## config.mk

```make
export PLATFORM = asap7
export DESIGN_NAME = uart_xbee_rx_flat
export DESIGN_NICKNAME = d
export VERILOG_FILES = /design/src/rtl/uart_xbee_rx_if.sv /design/src/rtl/uart_xbee_rx.sv /design/src/flat_wrapper.sv
export SDC_FILE = /design/constraint.sdc
export NUM_CORES = 1
export LEC_CHECK = 0
export CAP_MARGIN = 20
export CORE_ASPECT_RATIO = 0.6
export CORE_MARGIN = 1
export CORE_UTILIZATION = 60
export CORNER = TC
export CTS_CLUSTER_DIAMETER = 50
export DETAILED_ROUTE_END_ITERATION = 12
export DONT_BUFFER_PORTS = 1
export PLACE_DENSITY = 0.89
export SLEW_MARGIN = 10
export SYNTH_ARGS = -nofsm -noshare
export SYNTH_HDL_FRONTEND = slang
export SYNTH_SLANG_ARGS = --single-unit
```

## constraint.sdc

```tcl
# times in ps, capacitances in fF
create_clock -name clk_50 -period 440 [get_ports clk_50]
set_input_delay 110 -clock clk_50 [delete_from_list [all_inputs] [get_ports clk_50]]
set_output_delay 110 -clock clk_50 [all_outputs]
set_load 5 [all_outputs]
```

## src/rtl/uart_xbee_rx_if.sv

```systemverilog
// Sample-side bus of the XBee UART receiver: decoded ADC samples and error reporting.
interface uart_xbee_rx_if;
    logic        sample_valid;
    logic [2:0]  sample_ch;
    logic [11:0] sample_data;
    logic        frame_err;
    logic [7:0]  err_count;

    modport master (
        output sample_valid,
        output sample_ch,
        output sample_data,
        output frame_err,
        output err_count
    );

    modport slave (
        input sample_valid,
        input sample_ch,
        input sample_data,
        input frame_err,
        input err_count
    );
endinterface

```

## src/rtl/uart_xbee_rx.sv

```systemverilog
// XBee UART receiver: 8-bit MSB-first bytes, assembled into two-byte frames carrying
// a 3-bit channel and a 12-bit ADC code.
//
// Byte receiver:
//   state   | meaning
//   R_IDLE  | waiting for a 1->0 edge on the synchronized line
//   R_START | timing to mid start bit, rejecting false starts
//   R_DATA  | sampling 8 data bits at mid-bit
//   R_STOP  | checking the stop bit
//   R_FLUSH | after a framing error, waiting for the line to return high
// Frame assembler:
//   state       | meaning
//   A_WAIT_HIGH | waiting for a byte with bit7=1 (channel + data[11:8])
//   A_WAIT_LOW  | waiting for data[7:0], guarded by the gap timer
module uart_xbee_rx #(
    parameter int CLKS_PER_BIT = 434,
    parameter int GAP_TIMEOUT  = 8680
) (
    input  logic           clk_50,
    input  logic           rst_n,
    input  logic           rx,
    uart_xbee_rx_if.master smp
);
    localparam int BT_W  = $clog2(CLKS_PER_BIT);
    localparam int GAP_W = $clog2(GAP_TIMEOUT);
    localparam logic [BT_W-1:0]  BIT_LAST  = BT_W'(CLKS_PER_BIT - 1);
    localparam logic [BT_W-1:0]  HALF_LAST = BT_W'(CLKS_PER_BIT / 2 - 1);
    localparam logic [BT_W-1:0]  BT_ONE    = BT_W'(1);
    localparam logic [GAP_W-1:0] GAP_LAST  = GAP_W'(GAP_TIMEOUT - 1);
    localparam logic [GAP_W-1:0] GAP_ONE   = GAP_W'(1);

    typedef enum logic [2:0] {R_IDLE, R_START, R_DATA, R_STOP, R_FLUSH} rx_state_t;
    typedef enum logic {A_WAIT_HIGH, A_WAIT_LOW} asm_state_t;

    logic            rx_meta, rx_sync, rx_prev;
    logic [1:0]      settle;
    logic            fall;
    rx_state_t       rx_state;
    logic [BT_W-1:0] bit_tmr;
    logic [2:0]      bit_cnt;
    logic [7:0]      shreg;
    logic            byte_stb;
    logic            rx_ferr;

    asm_state_t       asm_state;
    logic [GAP_W-1:0] gap_tmr;
    logic [2:0]       hi_ch;
    logic [3:0]       hi_nib;
    logic             err_evt;
    logic             sample_valid_r;
    logic [2:0]       sample_ch_r;
    logic [11:0]      sample_data_r;
    logic             frame_err_r;
    logic [7:0]       err_count_r;

    // The synchronizer resets high, so the first two cycles after reset can show a
    // false 1->0 edge when the line is held low; edges are ignored until real data
    // has reached rx_prev.
    always_ff @(posedge clk_50 or negedge rst_n) begin
        if (!rst_n) begin
            rx_meta <= 1'b1;
            rx_sync <= 1'b1;
            rx_prev <= 1'b1;
            settle  <= 2'd0;
        end else begin
            rx_meta <= rx;
            rx_sync <= rx_meta;
            rx_prev <= rx_sync;
            if (settle != 2'd3)
                settle <= settle + 2'd1;
        end
    end

    assign fall = (settle == 2'd3) && rx_prev && !rx_sync;

    always_ff @(posedge clk_50 or negedge rst_n) begin
        if (!rst_n) begin
            rx_state <= R_IDLE;
            bit_tmr  <= '0;
            bit_cnt  <= '0;
            shreg    <= '0;
            byte_stb <= 1'b0;
            rx_ferr  <= 1'b0;
        end else begin
            byte_stb <= 1'b0;
            rx_ferr  <= 1'b0;
            case (rx_state)
                R_IDLE: begin
                    if (fall) begin
                        rx_state <= R_START;
                        bit_tmr  <= HALF_LAST;
                    end
                end
                R_START: begin
                    if (bit_tmr == '0) begin
                        if (!rx_sync) begin
                            rx_state <= R_DATA;
                            bit_tmr  <= BIT_LAST;
                            bit_cnt  <= '0;
                        end else begin
                            rx_state <= R_IDLE;
                        end
                    end else begin
                        bit_tmr <= bit_tmr - BT_ONE;
                    end
                end
                R_DATA: begin
                    if (bit_tmr == '0) begin
                        shreg   <= {shreg[6:0], rx_sync};
                        bit_tmr <= BIT_LAST;
                        bit_cnt <= bit_cnt + 3'd1;
                        if (bit_cnt == 3'd7)
                            rx_state <= R_STOP;
                    end else begin
                        bit_tmr <= bit_tmr - BT_ONE;
                    end
                end
                R_STOP: begin
                    if (bit_tmr == '0) begin
                        if (rx_sync) begin
                            byte_stb <= 1'b1;
                            rx_state <= R_IDLE;
                        end else begin
                            rx_ferr  <= 1'b1;
                            rx_state <= R_FLUSH;
                        end
                    end else begin
                        bit_tmr <= bit_tmr - BT_ONE;
                    end
                end
                R_FLUSH: begin
                    if (rx_sync)
                        rx_state <= R_IDLE;
                end
                default: rx_state <= R_IDLE;
            endcase
        end
    end

    // A byte arriving on the same cycle as the gap timeout takes precedence.
    always_comb begin
        err_evt = rx_ferr;
        if (asm_state == A_WAIT_HIGH && byte_stb && !shreg[7])
            err_evt = 1'b1;
        if (asm_state == A_WAIT_LOW && !byte_stb && gap_tmr == '0)
            err_evt = 1'b1;
    end

    always_ff @(posedge clk_50 or negedge rst_n) begin
        if (!rst_n) begin
            asm_state      <= A_WAIT_HIGH;
            gap_tmr        <= '0;
            hi_ch          <= '0;
            hi_nib         <= '0;
            sample_valid_r <= 1'b0;
            sample_ch_r    <= '0;
            sample_data_r  <= '0;
            frame_err_r    <= 1'b0;
            err_count_r    <= '0;
        end else begin
            sample_valid_r <= 1'b0;
            frame_err_r    <= err_evt;
            if (err_evt && err_count_r != 8'hFF)
                err_count_r <= err_count_r + 8'd1;
            case (asm_state)
                A_WAIT_HIGH: begin
                    if (byte_stb && shreg[7]) begin
                        hi_ch     <= shreg[6:4];
                        hi_nib    <= shreg[3:0];
                        gap_tmr   <= GAP_LAST;
                        asm_state <= A_WAIT_LOW;
                    end
                end
                A_WAIT_LOW: begin
                    if (byte_stb) begin
                        sample_valid_r <= 1'b1;
                        sample_ch_r    <= hi_ch;
                        sample_data_r  <= {hi_nib, shreg};
                        asm_state      <= A_WAIT_HIGH;
                    end else if (rx_ferr || gap_tmr == '0) begin
                        asm_state <= A_WAIT_HIGH;
                    end else begin
                        gap_tmr <= gap_tmr - GAP_ONE;
                    end
                end
                default: asm_state <= A_WAIT_HIGH;
            endcase
        end
    end

    assign smp.sample_valid = sample_valid_r;
    assign smp.sample_ch    = sample_ch_r;
    assign smp.sample_data  = sample_data_r;
    assign smp.frame_err    = frame_err_r;
    assign smp.err_count    = err_count_r;
endmodule

```

## src/flat_wrapper.sv

```systemverilog
// flat-port wrapper written by rule: the top's interface ports become plain ports
module uart_xbee_rx_flat 
#(
    parameter int CLKS_PER_BIT = 434,
    parameter int GAP_TIMEOUT  = 8680
)
  (clk_50, rst_n, rx, smp_sample_valid, smp_sample_ch, smp_sample_data, smp_frame_err, smp_err_count);
  uart_xbee_rx_if smp_i ();
  input  logic clk_50;
  input  logic rst_n;
  input  logic rx;
  output wire logic [$bits(smp_i.sample_valid)-1:0] smp_sample_valid;
  output wire logic [$bits(smp_i.sample_ch)-1:0] smp_sample_ch;
  output wire logic [$bits(smp_i.sample_data)-1:0] smp_sample_data;
  output wire logic [$bits(smp_i.frame_err)-1:0] smp_frame_err;
  output wire logic [$bits(smp_i.err_count)-1:0] smp_err_count;
  assign smp_sample_valid = smp_i.sample_valid;
  assign smp_sample_ch = smp_i.sample_ch;
  assign smp_sample_data = smp_i.sample_data;
  assign smp_frame_err = smp_i.frame_err;
  assign smp_err_count = smp_i.err_count;
  uart_xbee_rx #(.CLKS_PER_BIT(CLKS_PER_BIT), .GAP_TIMEOUT(GAP_TIMEOUT)) u_core (.clk_50(clk_50), .rst_n(rst_n), .rx(rx), .smp(smp_i));
endmodule
```

Word level (Yosys, flattened, before mapping)
Index checks and enable logic that the tools add are counted.

Register bits after elaboration: 77. Output and inout bits: 25. Bits in latches: 0. Bits in read-only memories: 0. Logic and storage cells: 106. Bits of input ports: 3. Bits in writable memories: 0. Memories: 0.

$mul: 0. Eq/ne operators: 20. Div/mod/pow operators: 0. Shifts and indexed selects: 0. Bitwise operators: 1. Reduce and logical (&&, ||, !) cells: 24. Add/sub/neg operators: 5. Multiplexer cells: 37. $lt $le $gt $ge: 0.

Operators with widths (count): $mux W9 (5); $mux W14 (3); $pmux W9 S4 (1); $mux W3 (10); $pmux W14 S2 (1); $pmux W3 S5 (1); $logic_not A14 Y1 (1); $sub A14 B1 Y14 const B (1); $mux W1 (13); $ne A2 B1 Y1 const B (6); $ne A2 B2 Y1 const B (6); $logic_not A9 Y1 (1); $sub A9 B1 Y9 const B (1); $add A8 B1 Y8 const B (1); $logic_and A1 B1 Y1 (8); $ne A8 B8 Y1 const B (1); $reduce_and A4 Y1 (2); $eq A3 B2 Y1 const B (2); $eq A3 B3 Y1 const B (2); $pmux W3 S2 (1); $reduce_and A2 Y1 (3); $reduce_and A6 Y1 (1); $reduce_bool A4 Y1 (1); $add A3 B1 Y3 const B (1); 12 further kinds (14).

Longest topological paths before layout
Gate-level depths: netlist of the first run.

Word-level depth: 6. Depth in mapped cells: 7. Depth with buffers taken out: 5.

Least setup slack after synthesis of the first run
OpenSTA, ideal clock, no wires.

Kind: register -> register. Start: register u_core.gap_tmr[0]. End: register u_core.err_count_r[3] (netlist: u_core.smp.err_count[3]). Path buffers: 1. Setup time: 28.0 ps. Cell stages (with the launch flop): 7. Data required time: 412.0 ps. Clock period less this slack: 330.4 ps. Data arrival time: 302.4 ps. Setup slack: 109.6 ps. Path through: DFFASRHQNx1 > AND4x2 > AND4x1 > BUFx6f > AOI211x1 > OR5x1 > XNOR2x1.

Cells in the longest elaborated chain, start to end: 4.

Ends and longest elaborated chain: start: declaration (RTL line uart_xbee_rx.sv:46) `logic [GAP_W-1:0] gap_tmr;`; start signal: assignment (RTL line uart_xbee_rx.sv:183) `gap_tmr <= gap_tmr - GAP_ONE;`; $logic_not A14 Y1 (RTL line uart_xbee_rx.sv:145) `if (asm_state == A_WAIT_LOW && !byte_stb && gap_tmr == '0)`; $logic_and A1 B1 Y1 (RTL line uart_xbee_rx.sv:145); $mux W1 (RTL line uart_xbee_rx.sv:145); $logic_and A1 B1 Y1 (RTL line uart_xbee_rx.sv:163) `if (err_evt && err_count_r != 8'hFF)`; end signal: assignment (RTL line uart_xbee_rx.sv:164) `err_count_r <= err_count_r + 8'd1;`; end: declaration (RTL line uart_xbee_rx.sv:54) `logic [7:0] err_count_r;`.

No other way between the ends. A chain may end at the register's enable or synchronous reset.

Final worst setup path of the first run
Start: register u_core.gap_tmr[0]. End: register u_core.err_count_r[1] (netlist: u_core.smp.err_count[1]).

Same word-level chain as after synthesis.

==> impl_metrics.json, run 1 <==
{
  "status": "complete, no violations",
  "clk_pin_slew_worst_paths_ps": 23,
  "timing.hold.ws_ps": 22.3,
  "grt_pass1_vias": 3010,
  "clock_path_buffers": 2,
  "total_negative_slack_for_setup_checks_ps": 0,
  "drt-initial-drc-count": 78,
  "clock_tree.htree_level_count": 3,
  "m3_length_um": 422,
  "setup_viol_count_final": 0,
  "tritoncts.num_buffers": 9,
  "die_height_um": 9.37,
  "place_hpwl_um": 630,
  "cp_top_family": "simple AND/OR/NAND/NOR gates",
  "grt_start_max_net_pins": 78,
  "post-route-util_pct": 67.3,
  "routed-wl-m4_um": 116,
  "fin_skew_ps": 3.87,
  "synth_cell_types": 31,
  "synthesis.area_um2": 54.4,
  "ys.warnings.count": 1,
  "cp_slowest_cell": "AOI211x1",
  "rows": 27,
  "routedWlPerCell_um": 1.79,
  "core_region_area_um2": 89.4,
  "drc_errors": 0,
  "detail_route.wirelength.m2_um": 316,
  "globalRouteOverflowTotal": 0,
  "final_nets": 432,
  "timing.critical_path.cells": "AND4x2 -> AND4x1 -> AOI211x1 -> OR3x1 -> XNOR2x2",
  "powerDensity_mw_per_mm2": 6540,
  "tritoncts_num_sinks": 77,
  "post_synth_fa_ha_maj_area_fraction_pct": 0,
  "post_dp_cell_area_um2": 58.3,
  "initial_core_util_pct": 60.9,
  "dr.pass1.iters": 3,
  "first_pass_grt_wire_length_um": 1460,
  "post_route_cells_drive_above_1_share_pct": 18.9,
  "number_of_flip_flops_and_latches_in_the_synthesized_netlist": 77,
  "cp_num_cells": 5,
  "fp.dieArea_um2": 134,
  "cts_tree": "done",
  "synth_compound_area_share_pct": 16.2,
  "fp.dieW_um": 14.3,
  "io_pins": 28,
  "crit_path_max_incr_delay_ps": 78,
  "syn_to_final_growth_pct": 10.6,
  "timing.final.hold_violations": 0,
  "holdBufCountCts": 0,
  "hold_crit_class": "input port to async pin",
  "setup.worst_path.class": "flop to flop",
  "headroom_to_the_max_slew_limit_pct": 20.2,
  "rr_worst_depth": 5,
  "clock_tree.root_cell": "BUFx4",
  "stdcell_count": 487,
  "design_power_total_uw": 394,
  "shortest_period_the_worst_path_allows_ps": 367,
  "tightestPinTransition_ps": 255,
  "fmaxAchievable_mhz": 2730,
  "peakVddDrop_v": 0.00273,
  "final_slew_violations": 0,
  "placed_cells": 472,
  "global_route.usage.total_pct": 8.44,
  "worstPathBufferInverterCount": 0,
  "leading_cell_types_in_the_layout_fill_and_taps_excluded": "DFFASRHQNx1, TIEHIx1, INVx1",
  "worstPathMaxFanout": 10,
  "stdcell_area_um2": 60.2,
  "postLayoutSetupSlackWorst_ps": 73.5,
  "end_kind": "flop",
  "synth_simple_gate_area_share_pct": 20.4,
  "finalCritPeriodShare_pct": 83.3,
  "vias_per_cell": 6.90,
  "worst_skew_pair_later_pin_latency_ps": 63,
  "post-cts-setup-buffer-count": 0,
  "post_cts_resize_count": 0,
  "leakage_nw": 44.6,
  "gp_congestion": 0.592,
  "rsz_0062_raised_after_global_routing": "no",
  "combinational_family_with_the_most_area_after_synthesis": "simple AND/OR/NAND/NOR gates",
  "dpl_worst_slack_ps": 76.3,
  "routed-via-count": 3361,
  "worst_setup_path_start_kind": "flop",
  "timing.critical_path.arrival_ps": 413,
  "syn-mean-instance-area_um2": 0.154,
  "n_diodes": 0,
  "wl_um": 871,
  "synthXorXnorAreaFrac_pct": 3.62,
  "cp_data_required_time_ps": 486,
  "antenna_violating_nets_post_route": 0,
  "synthCells": 354,
  "drv.max_cap_violation_count": 0,
  "synth-seq-area-share_pct": 53.7,
  "port_bufs": 0
}
worst register-to-register path, stage delays in order, from the launching register on:
cell,delay (ps)
DFFASRHQNx1,73
AND4x2,53
AND4x1,61
AOI211x1,79
OR3x1,52
XNOR2x2,32
area by class of cell:
type,count,area (um2)
Sequential cell,77,29.2
Clock buffer,13,1.65
Fill cell,441,29.2
Tie cell,77,3.37
Clock inverter,2,0.175
Tap cell,54,1.57
Timing Repair Buffer,2,0.175
Multi-Input combinational cell,212,21.9
Inverter,50,2.19
logic make-up after synthesis:
family | after synthesis
other | 1
AND/OR/NAND/NOR | 122
flip-flops | 77
AO/OA/AOI/OAI | 78
XOR/XNOR | 12
buffers and inverters | 64
registers in the layout, summed over array words and instances (netlist names):
name,flops
u_core.gap_tmr,14
u_core.smp.sample_data,12
u_core.bit_tmr,9
u_core.shreg,8
u_core.smp.err_count,8
u_core.hi_nib,4
u_core.bit_cnt,3
u_core.hi_ch,3
u_core.rx_state,3
u_core.smp.sample_ch,3
u_core.settle,2
u_core.asm_state,1
u_core.byte_stb,1
u_core.rx_ferr,1
u_core.rx_meta,1
u_core.rx_prev,1
u_core.rx_sync,1
u_core.smp.frame_err,1
u_core.smp.sample_valid,1
synth_stat cells, drive strengths merged:
master,instances,area (um2)
OR4,10,1.05
AOI21,18,2.10
DFFASRHQN,77,29.2
AND2,19,1.66
AO32,1,0.117
AOI22,3,0.437
AND3,20,1.75
BUF,14,1.11
OR3,9,0.787
TIEHI,1,0.0437
AND5,2,0.233
AND4,9,0.933
OAI21,9,1.05
OA21,24,2.45
AOI211,3,0.525
OR2,8,0.700
OA211,2,0.233
NAND2,35,3.06
XNOR2,12,1.97
INV,50,2.19
NOR2,9,0.787
AOI221,1,0.204
OAI22,2,0.292
AO22,2,0.262
AO21,13,1.14
OR5,1,0.117
metal layers:
metal | GRT usage (%) | up-vias | share of wire [%]
M5 | 1.31 | 0 | 1.7
M2 | 19.4 | 1873 | 36
M1 | - | 1237 | -
M4 | 4.65 | 24 | 13
M7 | 0 | - | 0
M6 | 0 | 0 | 0
M3 | 16.1 | 227 | 48
path summary, 6_finish.rpt:
kind,from,end,slack (ps)
min reg2reg,u_core.rx_meta,u_core.rx_sync,48
max in group asynchronous,rst_n,u_core.rx_meta,322
min in group clk_50,rx,u_core.rx_meta,29
max,u_core.gap_tmr[0],u_core.smp.err_count[1],73
min,rst_n,u_core.gap_tmr[6],22
max reg2reg,u_core.gap_tmr[0],u_core.smp.err_count[1],73
power breakdown:
| group | switching (mW) | internal, mW | leakage [nW] |
|---|---|---|---|
| Sequential | 0.0190 | 0.146 | 11.4 |
| Combinational | 0.0494 | 0.0396 | 30.9 |
| Clock | 0.0680 | 0.0711 | 2.30 |
| Total | 0.136 | 0.257 | 44.6 |
Note: power is estimated with default switching activity, not from simulation.
==> run 2: changes to the inputs <==
--- a/config.mk
+++ b/config.mk
@@ -8,7 +8,7 @@
 export CAP_MARGIN = 20
 export CORE_ASPECT_RATIO = 0.6
 export CORE_MARGIN = 1
-export CORE_UTILIZATION = 60
+export CORE_UTILIZATION = 57
 export CORNER = TC
 export CTS_CLUSTER_DIAMETER = 50
 export DETAILED_ROUTE_END_ITERATION = 12
==> constraint.sdc (replaced) <==
# times in ps, capacitances in fF
create_clock -name clk_50 -period 334 [get_ports clk_50]
set_input_delay 83.5 -clock clk_50 [delete_from_list [all_inputs] [get_ports clk_50]]
set_output_delay 83.5 -clock clk_50 [all_outputs]
set_load 5 [all_outputs]
==> impl_metrics.json, run 2 (same netlist as run 1, synthesis figures left out) <==
{
  "status": "complete, no violations",
  "timing.critical_path.cells": "AND5x1 -> AND3x1 -> AOI221x1 -> BUFx3 -> OAI21x1 -> AO22x1",
  "fp.dieArea_um2": 140,
  "dr.pass1.iters": 4,
  "fp.dieW_um": 14.6,
  "peakVddDrop_v": 0.00268,
  "rsz_0062_raised_after_global_routing": "no",
  "rr_worst_depth": 6,
  "global_route.usage.total_pct": 8.38,
  "n_diodes": 0,
  "switching_power_uw": 202,
  "power_switching_share_pct": 38.1,
  "tightestPinTransition_ps": 149,
  "finalCritPeriodShare_pct": 95.1,
  "p_int_uw": 328,
  "worst-r2r-setup-slack_ps": 16,
  "rows": 27,
  "post_route_cells_drive_above_1_share_pct": 21.7,
  "leading_cell_types_in_the_layout_fill_and_taps_excluded": "DFFASRHQNx1, TIEHIx1, INVx1",
  "timing.final.hold_violations": 0,
  "final_slew_violations": 0,
  "cp_slowest_cell": "DFFASRHQNx1",
  "clock_tree.htree_level_count": 3,
  "io_pins": 28,
  "worstPathMaxFanout": 9,
  "final_nets": 446,
  "shortest_period_the_worst_path_allows_ps": 318,
  "clock_tree.root_cell": "BUFx4",
  "setup_viol_count_final": 0,
  "cts_tree": "done",
  "largest_register": "u_core.gap_tmr",
  "routed-via-count": 3479,
  "fin_skew_ps": 4.50,
  "die_height_um": 9.57,
  "initial_core_util_pct": 59.3,
  "sequentialPowerShare_pct": 39.9,
  "p_comb_share_pct": 26.9,
  "antenna_violating_nets_post_route": 0,
  "leakage_nw": 46.6,
  "powerDensity_mw_per_mm2": 8600,
  "post-cts-setup-buffer-count": 0,
  "cp_data_required_time_ps": 381,
  "grt_start_max_net_pins": 75,
  "first_pass_grt_wire_length_um": 1490,
  "wl_um": 891,
  "tritoncts.num_buffers": 9,
  "total_negative_slack_for_setup_checks_ps": 0,
  "fmaxAchievable_mhz": 3150,
  "core_region_area_um2": 91.7,
  "design_power_total_uw": 529,
  "hold_crit_class": "input port to async pin",
  "place_hpwl_um": 641,
  "crit_path_max_incr_delay_ps": 67,
  "fill_cells": 414,
  "clock_path_buffers": 2,
  "vias_per_cell": 6.93,
  "drt-initial-drc-count": 120,
  "timing.critical_path.arrival_ps": 365,
  "syn_to_final_growth_pct": 13.2,
  "r2r_startpoint": "u_core.bit_tmr[4]",
  "routedWlPerCell_um": 1.77,
  "largest_register_ffs": 14,
  "worst_skew_pair_later_pin_latency_ps": 64,
  "grt_pass1_vias": 3113,
  "crit-reg2reg-capture": "u_core.bit_tmr[8]",
  "clockPowerShare_pct": 33.2,
  "end_kind": "flop",
  "drc_errors": 0,
  "clk_pin_slew_worst_paths_ps": 26,
  "worst_setup_path_start_kind": "flop",
  "tritoncts_num_sinks": 77,
  "gp_congestion": 0.554,
  "setup.worst_path.class": "flop to flop",
  "port_bufs": 0,
  "headroom_to_the_max_slew_limit_pct": 53.3,
  "globalRouteOverflowTotal": 0,
  "drv.max_cap_violation_count": 0
}
[run 2: cell count changes in the layout (fill, tap and decap cells not counted), sizes merged]
| cell | change |
|---|---|
| INV | +2 |
| CKINVDC | +1 |
| BUF | +12 |
[run 2: power by group through the flow]
| stage | Clock [mW] | Combinational [mW] | Sequential, mW |
|---|---|---|---|
| floorplan | 0 | 0.114 | 0.215 |
| global placement | 0 | 0.132 | 0.215 |
| detailed placement | 0 | 0.135 | 0.216 |
| CTS | 0.177 | 0.141 | 0.211 |
| global route | 0.186 | 0.150 | 0.212 |
| finish | 0.175 | 0.143 | 0.211 |
[run 2: worst max-delay path by stage]
stage	start	to	slack [ps]	cells past startpoint
final	u_core.bit_tmr[4]	u_core.bit_tmr[8]	16	6
after global routing	u_core.bit_tmr[4]	u_core.bit_tmr[8]	10	6
after CTS	u_core.bit_tmr[4]	u_core.bit_tmr[8]	19	6
after detailed placement	u_core.bit_tmr[4]	u_core.bit_tmr[1]	22	6
after global placement	u_core.bit_tmr[4]	u_core.bit_tmr[7]	29	6
after floorplan	u_core.gap_tmr[0]	u_core.smp.err_count[3]	4	6
[run 2: metrics by stage]
stage	cells	hold slack, ps	setup slack [ps]	util [%]	instance area [um2]
2_1_floorplan	430	46.6	3.60	-	57.7
3_3_place_gp	483	48.4	29.3	64.7	59.3
3_5_place_dp	483	48.9	21.9	64.7	59.3
4_1_cts	502	12.3	19.2	67.1	61.5
5_1_grt	502	9.32	9.95	67.1	61.5
6_report	502	12.2	16.3	67.1	61.5
[run 2: timing repair]
action                                  in CTS  in global routing
hold buffers                                 3                  0
hold endpoints to repair                    75                  0
endpoints found under the setup margin       0                  0
[run 2: routing by layer]
layer | vias to the layer above | global-route usage (%) | wire length, um
M7 | - | 0 | 0
M6 | 0 | 0 | 0
M5 | 0 | 1.74 | 19
M4 | 26 | 3.18 | 119
M3 | 276 | 15.4 | 419
M2 | 1910 | 20.9 | 332
M1 | 1267 | - | -
[run 2: final cells by class]
class	count	area (um2)	share of cell area (%)
clock buffers	11	1.20	1.94
clock inverters	5	0.714	1.16
inverters	50	2.19	3.55
multi-input cells	212	21.9	35.5
flip-flops and latches	77	29.2	47.4
well taps	54	1.57	2.56
tie cells	77	3.37	5.47
repair buffers	16	1.46	2.37
[run 2: worst max-delay path, delay by kind of cell, from the launching register on]
| family | cells | cell delay, ps |
|---|---|---|
| AOI/OAI and AO/OA | 3 | 81 |
| DFF | 1 | 67 |
| buffers and inverters | 1 | 39 |
| and+or+nand+nor | 2 | 110 |
==> run 3: changes to the inputs <==
--- a/config.mk
+++ b/config.mk
@@ -6,7 +6,7 @@
 export NUM_CORES = 1
 export LEC_CHECK = 0
 export CAP_MARGIN = 20
-export CORE_ASPECT_RATIO = 0.6
+export CORE_ASPECT_RATIO = 0.9
 export CORE_MARGIN = 1
 export CORE_UTILIZATION = 57
 export CORNER = TC
==> impl_metrics.json, run 3 (same netlist as run 1, synthesis figures left out) <==
{
  "dr.pass1.iters": 2,
  "worst_skew_pair_later_pin_latency_ps": 67,
  "design_power_total_uw": 491,
  "timing.final.hold_violations": 0,
  "place_hpwl_um": 622,
  "n_diodes": 0,
  "timing.critical_path.cells": "AND4x2 -> AND4x1 -> AOI211x1 -> OR5x1 -> XNOR2x1",
  "largest_register_ffs": 14,
  "finalCritPeriodShare_pct": 94.4,
  "m3_length_um": 443,
  "detail_route.wirelength.m2_um": 295,
  "leading_cell_types_in_the_layout_fill_and_taps_excluded": "DFFASRHQNx1, TIEHIx1, INVx1",
  "drc_errors": 0,
  "tritoncts.num_buffers": 9,
  "global_route.usage.total_pct": 7.83,
  "tritoncts_num_sinks": 77,
  "clock_tree.htree_level_count": 3,
  "clock_path_buffers": 2,
  "drt-initial-drc-count": 81,
  "use_m2_pct": 17.1,
  "grt_start_max_net_pins": 78,
  "cp_top_family": "simple AND/OR/NAND/NOR gates",
  "status": "complete, no violations",
  "drv.max_cap_violation_count": 0,
  "shortest_period_the_worst_path_allows_ps": 315,
  "die_height_um": 11.3,
  "gp_congestion": 0.519,
  "headroom_to_the_max_slew_limit_pct": 60.5,
  "largest_register": "u_core.gap_tmr",
  "routedWlPerCell_um": 1.64,
  "port_bufs": 0,
  "first_pass_grt_wire_length_um": 1400,
  "post_route_cells_drive_above_1_share_pct": 21.1,
  "globalRoute.busiestLayer": "M2",
  "setup.worst_path.class": "flop to flop",
  "final_nets": 443,
  "timing.hold.ws_ps": 10.5,
  "cp_num_cells": 5,
  "hold_crit_class": "input port to flop",
  "final_slew_violations": 0,
  "syn_to_final_growth_pct": 12.4,
  "crit_path_max_incr_delay_ps": 77,
  "vias_per_cell": 6.60,
  "globalRouteOverflowTotal": 0,
  "initial_core_util_pct": 57.7,
  "fmaxAchievable_mhz": 3170,
  "rows": 34,
  "worstPathBufferInverterCount": 0,
  "fp.dieArea_um2": 139,
  "end_kind": "flop",
  "peakVddDrop_v": 0.00275,
  "post-cts-setup-buffer-count": 0,
  "leakage_nw": 45.5,
  "wl_um": 841,
  "io_pins": 28,
  "grt_pass1_vias": 3053,
  "worst_setup_path_start_kind": "flop",
  "routed-wl-m4_um": 82,
  "fp.dieW_um": 12.3,
  "fill_cells": 436,
  "cp_slowest_cell": "DFFASRHQNx1",
  "clk_pin_slew_worst_paths_ps": 39,
  "rsz_0062_raised_after_global_routing": "no",
  "powerDensity_mw_per_mm2": 8040,
  "holdBufCountCts": 2,
  "setup_viol_count_final": 0,
  "rr_worst_depth": 5,
  "worstPathMaxFanout": 7,
  "antenna_violating_nets_post_route": 0,
  "post-route-util_pct": 64.9,
  "fin_skew_ps": 6.86,
  "routed-via-count": 3385,
  "use_m3_pct": 16.5,
  "grt_util_m4_pct": 2.38,
  "clock_tree.root_cell": "BUFx2",
  "total_negative_slack_for_setup_checks_ps": 0,
  "hold_depth": 1,
  "tightestPinTransition_ps": 126,
  "core_region_area_um2": 94.2,
  "cp_data_required_time_ps": 380,
  "cts_tree": "done",
  "timing.critical_path.arrival_ps": 362
}
==> run 3: final cells by class <==
cell class / instances / area (um2) / share of cell area [%]
flip-flops and latches: 77 / 29.2 / 47.8
clock buffers: 11 / 0.904 / 1.48
clock inverters: 5 / 0.423 / 0.692
well taps: 68 / 1.98 / 3.24
inverters: 50 / 2.19 / 3.58
repair buffers: 13 / 1.21 / 1.98
tie cells: 77 / 3.37 / 5.51
multi-input cells: 212 / 21.9 / 35.8
==> run 3: metrics by stage <==
step / cells / worst slack (ps) / cell area, um2
final: 513 / 18.7 / 61.1
after global routing: 513 / 12.0 / 61.1
after CTS: 513 / 20.0 / 61.1
after detailed placement: 495 / 24.7 / 59.5
after global placement: 495 / 31.3 / 59.5
after floorplan: 430 / 3.60 / 57.7
==> run 3: final timing paths <==
| path | start | endpoint | slack [ps] |
|---|---|---|---|
| worst max-delay path | u_core.gap_tmr[0] | u_core.smp.err_count[3] | 19 |
| worst min-delay path | rx | u_core.rx_meta | 11 |
| worst max register to register | u_core.gap_tmr[0] | u_core.smp.err_count[3] | 19 |
| worst min register to register | u_core.rx_meta | u_core.rx_sync | 43 |
| max in group asynchronous | rst_n | u_core.rx_prev | 240 |
| min in group asynchronous | rst_n | u_core.bit_cnt[1] | 17 |
==> run 3: routing by layer <==
metal / vias up / share of wire, %
M6: 0 / 0
M1: 1263 / -
M2: 1873 / 35
M5: 0 / 2.3
M7: - / 0
M3: 224 / 53
M4: 25 / 9.8
==> run 3: power by group <==
group          switching (mW)  internal [mW]  total (mW)
sequential             0.0193          0.192       0.211
clock                  0.0958         0.0471       0.143
combinational          0.0776         0.0595       0.137
